File: config.mk
export PLATFORM = ihp-sg13g2
export DESIGN_NAME = rtfifo_spi_master
export DESIGN_NICKNAME = d
export VERILOG_FILES = /design/src/rtl/rtfifo_spi_master_pkg.sv /design/src/rtl/rtfifo_spi_sck_gen.sv /design/src/rtl/rtfifo_spi_master.sv
export SDC_FILE = /design/constraint.sdc
export NUM_CORES = 1
export LEC_CHECK = 0
export CAP_MARGIN = 20
export CORE_MARGIN = 20
export CORE_UTILIZATION = 54
export CTS_CLUSTER_DIAMETER = 60
export CTS_CLUSTER_SIZE = 7
export DETAILED_ROUTE_END_ITERATION = 6
export DONT_BUFFER_PORTS = 1
export PLACE_DENSITY_LB_ADDON = 0.15
export SYNTH_ARGS = -nofsm -noshare
export SYNTH_HDL_FRONTEND = slang
export SYNTH_SLANG_ARGS = --single-unit
export TNS_END_PERCENT = 30
File: constraint.sdc
create_clock -name Clk -period 1.4 [get_ports Clk]
set_input_delay 0.14 -clock Clk [delete_from_list [all_inputs] [get_ports Clk]]
set_output_delay 0.14 -clock Clk [all_outputs]
set_load 0.01 [all_outputs]
File: src/rtl/rtfifo_spi_master_pkg.sv
// Shared types and helpers for the FIFO-to-SPI link master.
// Optional mode select is enabled with the RTFIFO_SPI_MODE_SEL_EN macro.
package rtfifo_spi_master_pkg;

  localparam int unsigned StateW  = 5;
  localparam int unsigned BitCntW = 3;

  // One-hot state encoding; StIdle is the reset state.
  typedef enum logic [StateW-1:0] {
    StIdle  = 5'b00001,
    StLoad  = 5'b00010,
    StShift = 5'b00100,
    StStore = 5'b01000,
    StGap   = 5'b10000
  } state_e;

  function automatic int unsigned clog2(input int unsigned v);
    int unsigned r;
    r = 0;
    while ((64'd1 << r) < 64'(v)) begin
      r++;
    end
    return r;
  endfunction

  // Counter width able to hold 0..v-1, never narrower than one bit.
  function automatic int unsigned div_width(input int unsigned v);
    return (clog2(v) > 0) ? clog2(v) : 1;
  endfunction

endpackage

File: src/rtl/rtfifo_spi_sck_gen.sv
// SCK divider: toggles SCK every pDiv cycles while enabled and flags the
// leading/trailing edges one cycle ahead of the registered SCK change.
module rtfifo_spi_sck_gen
  import rtfifo_spi_master_pkg::*;
#(
  parameter int unsigned pDiv = 4
) (
  input  logic clk_i,
  input  logic rst_i,
  input  logic en_i,
  input  logic idle_lvl_i,
  output logic sck_o,
  output logic lead_o,
  output logic trail_o
);

  localparam int unsigned DivW = div_width(pDiv);

  logic [DivW-1:0] cnt_q, cnt_d;
  logic            sck_q, sck_d;
  logic            tick;

  assign tick    = en_i && (cnt_q == DivW'(pDiv - 1));
  assign lead_o  = tick && (sck_q == idle_lvl_i);
  assign trail_o = tick && (sck_q != idle_lvl_i);
  assign sck_o   = sck_q;

  always_comb begin
    cnt_d = '0;
    sck_d = idle_lvl_i;
    if (en_i) begin
      cnt_d = tick ? '0 : cnt_q + DivW'(1);
      sck_d = tick ? ~sck_q : sck_q;
    end
  end

  always_ff @(posedge clk_i) begin
    if (rst_i) begin
      cnt_q <= '0;
      sck_q <= 1'b0;
    end else begin
      cnt_q <= cnt_d;
      sck_q <= sck_d;
    end
  end

endmodule

File: src/rtl/rtfifo_spi_master.sv
// Pops bytes from the Tx FIFO, exchanges each over an SPI master port and
// pushes the received byte to the Rx FIFO. Mode select: RTFIFO_SPI_MODE_SEL_EN.
module rtfifo_spi_master
  import rtfifo_spi_master_pkg::*;
#(
  parameter int unsigned pDiv      = 4,
  parameter int unsigned pFIFO_Gap = 8
) (
  input  logic       Clk,
  input  logic       Rst,
  input  logic       En,
  input  logic       TF_EF,
  input  logic [7:0] TDO,
  output logic       TF_Rd,
  input  logic       RF_FF,
  output logic [7:0] RDI,
  output logic       RF_Wr,
  output logic       SCK,
  output logic       MOSI,
  input  logic       MISO,
  output logic       SS_n,
  output logic       Busy
`ifdef RTFIFO_SPI_MODE_SEL_EN
  ,
  input  logic       CPOL,
  input  logic       CPHA
`endif
);

  localparam int unsigned GapW = div_width(pFIFO_Gap + 1);

  state_e             state_q, state_d;
  logic [7:0]         tx_sr_q, tx_sr_d;
  logic [7:0]         rx_sr_q, rx_sr_d;
  logic [BitCntW-1:0] bit_cnt_q, bit_cnt_d;
  logic [GapW-1:0]    gap_q, gap_d;
  logic [7:0]         rdi_q, rdi_d;
  logic               tf_rd_q, tf_rd_d;
  logic               rf_wr_q, rf_wr_d;
  logic               ss_n_q, ss_n_d;
  logic               mosi_q, mosi_d;
  logic               cpol_q, cpol_d;
  logic               cpha_q, cpha_d;
  logic               cpol_in, cpha_in;
  logic               lead, trail, sample, shift_out;

`ifdef RTFIFO_SPI_MODE_SEL_EN
  assign cpol_in = CPOL;
  assign cpha_in = CPHA;
`else
  assign cpol_in = 1'b0;
  assign cpha_in = 1'b0;
`endif

  rtfifo_spi_sck_gen #(
    .pDiv(pDiv)
  ) u_sck_gen (
    .clk_i     (Clk),
    .rst_i     (Rst),
    .en_i      (state_q == StShift),
    .idle_lvl_i(cpol_q),
    .sck_o     (SCK),
    .lead_o    (lead),
    .trail_o   (trail)
  );

  // CPHA=0 samples on the leading edge and shifts on the trailing; CPHA=1 swaps.
  assign sample    = cpha_q ? trail : lead;
  assign shift_out = cpha_q ? lead : trail;

  always_comb begin
    state_d   = state_q;
    tx_sr_d   = tx_sr_q;
    rx_sr_d   = rx_sr_q;
    bit_cnt_d = bit_cnt_q;
    rdi_d     = rdi_q;
    ss_n_d    = ss_n_q;
    mosi_d    = mosi_q;
    cpol_d    = cpol_q;
    cpha_d    = cpha_q;
    tf_rd_d   = 1'b0;
    rf_wr_d   = 1'b0;
    gap_d     = (gap_q != '0) ? gap_q - GapW'(1) : '0;

    unique case (state_q)
      StIdle: begin
        ss_n_d = 1'b1;
        mosi_d = 1'b0;
        cpol_d = cpol_in;
        cpha_d = cpha_in;
        if (En && !TF_EF) begin
          state_d = StLoad;
          tf_rd_d = 1'b1;
        end
      end
      StLoad: begin
        tx_sr_d   = TDO;
        mosi_d    = TDO[7];
        ss_n_d    = 1'b0;
        rx_sr_d   = '0;
        bit_cnt_d = '0;
        gap_d     = GapW'(pFIFO_Gap);
        state_d   = StShift;
      end
      StShift: begin
        if (shift_out) begin
          mosi_d  = cpha_q ? tx_sr_q[7] : tx_sr_q[6];
          tx_sr_d = {tx_sr_q[6:0], 1'b0};
        end
        if (sample) begin
          rx_sr_d = {rx_sr_q[6:0], MISO};
        end
        if (trail) begin
          bit_cnt_d = bit_cnt_q + BitCntW'(1);
          if (bit_cnt_q == '1) begin
            state_d = StStore;
          end
        end
      end
      StStore: begin
        if (!RF_FF && (gap_q == '0)) begin
          rf_wr_d = 1'b1;
          rdi_d   = rx_sr_q;
          gap_d   = GapW'(pFIFO_Gap);
          state_d = StGap;
        end
      end
      StGap: begin
        // Leave on the cycle the counter reaches zero so the byte period is exact.
        if (gap_q <= GapW'(1)) begin
          if (En && !TF_EF) begin
            state_d = StLoad;
            tf_rd_d = 1'b1;
          end else begin
            state_d = StIdle;
            ss_n_d  = 1'b1;
          end
        end
      end
      default: begin
        state_d = StIdle;
        ss_n_d  = 1'b1;
      end
    endcase
  end

  always_ff @(posedge Clk) begin
    if (Rst) begin
      state_q   <= StIdle;
      tx_sr_q   <= '0;
      rx_sr_q   <= '0;
      bit_cnt_q <= '0;
      gap_q     <= '0;
      rdi_q     <= '0;
      tf_rd_q   <= 1'b0;
      rf_wr_q   <= 1'b0;
      ss_n_q    <= 1'b1;
      mosi_q    <= 1'b0;
      cpol_q    <= 1'b0;
      cpha_q    <= 1'b0;
    end else begin
      state_q   <= state_d;
      tx_sr_q   <= tx_sr_d;
      rx_sr_q   <= rx_sr_d;
      bit_cnt_q <= bit_cnt_d;
      gap_q     <= gap_d;
      rdi_q     <= rdi_d;
      tf_rd_q   <= tf_rd_d;
      rf_wr_q   <= rf_wr_d;
      ss_n_q    <= ss_n_d;
      mosi_q    <= mosi_d;
      cpol_q    <= cpol_d;
      cpha_q    <= cpha_d;
    end
  end

  assign TF_Rd = tf_rd_q;
  assign RF_Wr = rf_wr_q;
  assign RDI   = rdi_q;
  assign SS_n  = ss_n_q;
  assign MOSI  = mosi_q;
  assign Busy  = (state_q != StIdle);

endmodule
==> metrics.txt <==
chip width 123 um; #FFs+latches synth 42; CP max stage delay ~0.24 ns; CP Buf/Inv Count 1; setup_tns 0 ns; Synth Area per Inst ~17 um^2; Yosys cell types 32; Setup Buffers After CTS 0; Total GRT Usage roughly 5.6%; synthesized cell area 3760 um^2; WL/cell 21.1 um; fmax around 840 MHz; Vias around 1500; final instance area between 4000 and 5000 um^2; Mapped Cells around 220; power density cells slightly below 600 nW/um^2; critical path's top delay family simple AND/OR/NAND/NOR gates; area occupied by multi-input gates 1500 um^2; gpl congestion about 0.49; Reg clk slew, reported paths ~0.05 ns; largest net degree at the start of global routing 40; Worst Path Arrival 1.31 ns; critical path class register to register; Pre-antenna DRT Iters 4; CTS Buf Count 9; Final HPWL DP around 4.2 mm; DRC 0; CTS sink count 42; tap cells 0; top cell type's share of synthesized area roughly 55%; CP max-delay cell dfrbpq_1; post-route ant nets 0; number of max-fanout violations in the final report 0; drt first-iter violations 70; Root Buffer buf_4; LEAKAGE 164 nW; Hold Fails Final Rpt 0; Cell Chain, Critical Path and3_1, nand3_1, and2_1, buf_1, a22oi_1, nor2_1; synth cell count leaders 42 x dfrbpq_1, 31 x nand2_1, 28 x a21oi_1; Initial Utilization between 50% and 60%; CP Max Fanout 7; RSZ-0062 raised after global routing no; drt via density between 5 and 6; I/O pin total 28; top-count cell post-synth dfrbpq_1; placed cell areas between 3000 and 4000 um^2; status finished, final reports clean; Core Rows 21; synth top area cells dfrbpq_1 55%, a21oi_1 6.8%, nand2_1 6.0%; Crit. End Element register; dominant cell type by area after synthesis dfrbpq_1; Top FF cell, synth dfrbpq_1; antenna cell count 0; synthesis warning total 1; register area 2060 um^2; # setup viols final 0; Hold Crit Class primary input to register; H-tree depth 3; Worst Max-Slew Pin Slew 0.191 ns; critical path required time between 1.5 and 2 ns; number of fillers in the final layout approximately 350; CTS tree built; CTS Buffer Depth 2; Startpoint Class register; Max Clock Skew approximately 0.006 ns; VDD IR max about 0.005 V; Core Region roughly 6600 um^2; nets@finish 291; Max Slew Vio Count 0; initial antenna violation count 0; MaxCap Viol Count 0; register area share after synthesis a little over half; vias in the first global route around 1600; max_slew headroom a little over 90%; final period utilization a little under nine tenths; share of layout cells above drive strength 1 ~6.4%; grt total ovfl 0; total power between 0.002 and 0.0025 W; Synth-to-Final Area Change 11.8%; worst-skew pair later-pin latency about 0.23 ns; Total Die Area roughly 15000 um^2; post-layout min period ~1.2 ns; first-pass GRT wire length approximately 9.5 mm; # port buffers 0; fin util between 60% and 70%; total length of routed wires between 5 and 6 mm; height of the die 123 um
## cells in the final DEF, fill, tap and decap left out, types with 3 or more instances in the layout
cell type	synthesis	routed
inv_1	5	11
tiehi	1	42
or2_1	5	5
nor2b_1	4	4
a21oi_1	28	28
nor3_2	3	3
mux2_1	6	6
nand2_1	31	31
buf_4	3	10
nor2_1	24	24
nand2b_1	3	3
xor2_1	3	3
and2_1	5	5
nand3_1	10	10
dfrbpq_1	42	42
o21ai_1	6	6
buf_1	5	13
a22oi_1	3	3
nor3_1	12	12
nand4_1	4	4
## report_power, final
part / internal [W] / switching, W
Combinational: 0.0000819 / 0.000125
Sequential: 0.00167 / 0.0000250
Clock: 0.000249 / 0.000284
Total: 0.00201 / 0.000434
## state kept, by name, summed over array words and instances (netlist names)
| name | count |
|---|---|
| MOSI | 1 |
| u_sck_gen.sck_o | 1 |
| tx_sr_q | 7 |
| RDI | 8 |
| TF_Rd | 1 |
| RF_Wr | 1 |
| bit_cnt_q | 3 |
| rx_sr_q | 8 |
| state_q | 5 |
| u_sck_gen.cnt_q | 2 |
| SS_n | 1 |
| gap_q | 4 |
## final cells by class
cell class | instances | share of cell area, %
Inverter | 5 | 0.647
Timing Repair Buffer | 17 | 3.58
Tie cell | 42 | 7.25
Multi-Input combinational cell | 160 | 35.7
Sequential cell | 42 | 48.9
Clock buffer | 9 | 3.11
Clock inverter | 6 | 0.777
## worst paths after layout
kind           endpoint             from  depth (start not counted)  slack (ns)
max          tx_sr_q[0]  u_sck_gen.sck_o                          6        0.21
min          rx_sr_q[0]             MISO                          2        0.03
max reg2reg  tx_sr_q[0]  u_sck_gen.sck_o                          6        0.21
min reg2reg      RDI[7]       rx_sr_q[7]                          2        0.30
## what timing repair did
action	4_1_cts	5_1_grt
hold endpoints to repair	39	1
setup endpoints to repair	0	0
resized for setup	0	0
hold buffers	1	1
## layer usage
layer	wire (um)	global-route usage [%]
Metal2	3380	14.8
Metal3	2500	8.23
Metal4	37	0
Metal5	0	0
## stage by stage
stage	cells	hold slack (ns)	setup WS, ns
floorplan	262	0.246	0.416
global placement	258	0.212	0.229
detailed placement	258	0.221	0.241
CTS	274	0.00219	0.184
global route	281	0.0134	0.112
finish	281	0.0291	0.207
## logic make-up (layout without fill, tap and decap cells)
family | after synthesis | after routing | synth area share, %
other | 1 | 42 | 0.193
muxes | 6 | 6 | 2.89
DFF | 42 | 42 | 54.7
xor gates and xnor gates | 4 | 4 | 1.54
buffers and inverters | 18 | 37 | 5.21
and+or+nand+nor | 109 | 109 | 25.0
AOI/OAI and AO/OA | 41 | 41 | 10.5
No activity file was read; power rests on OpenSTA's default activity.
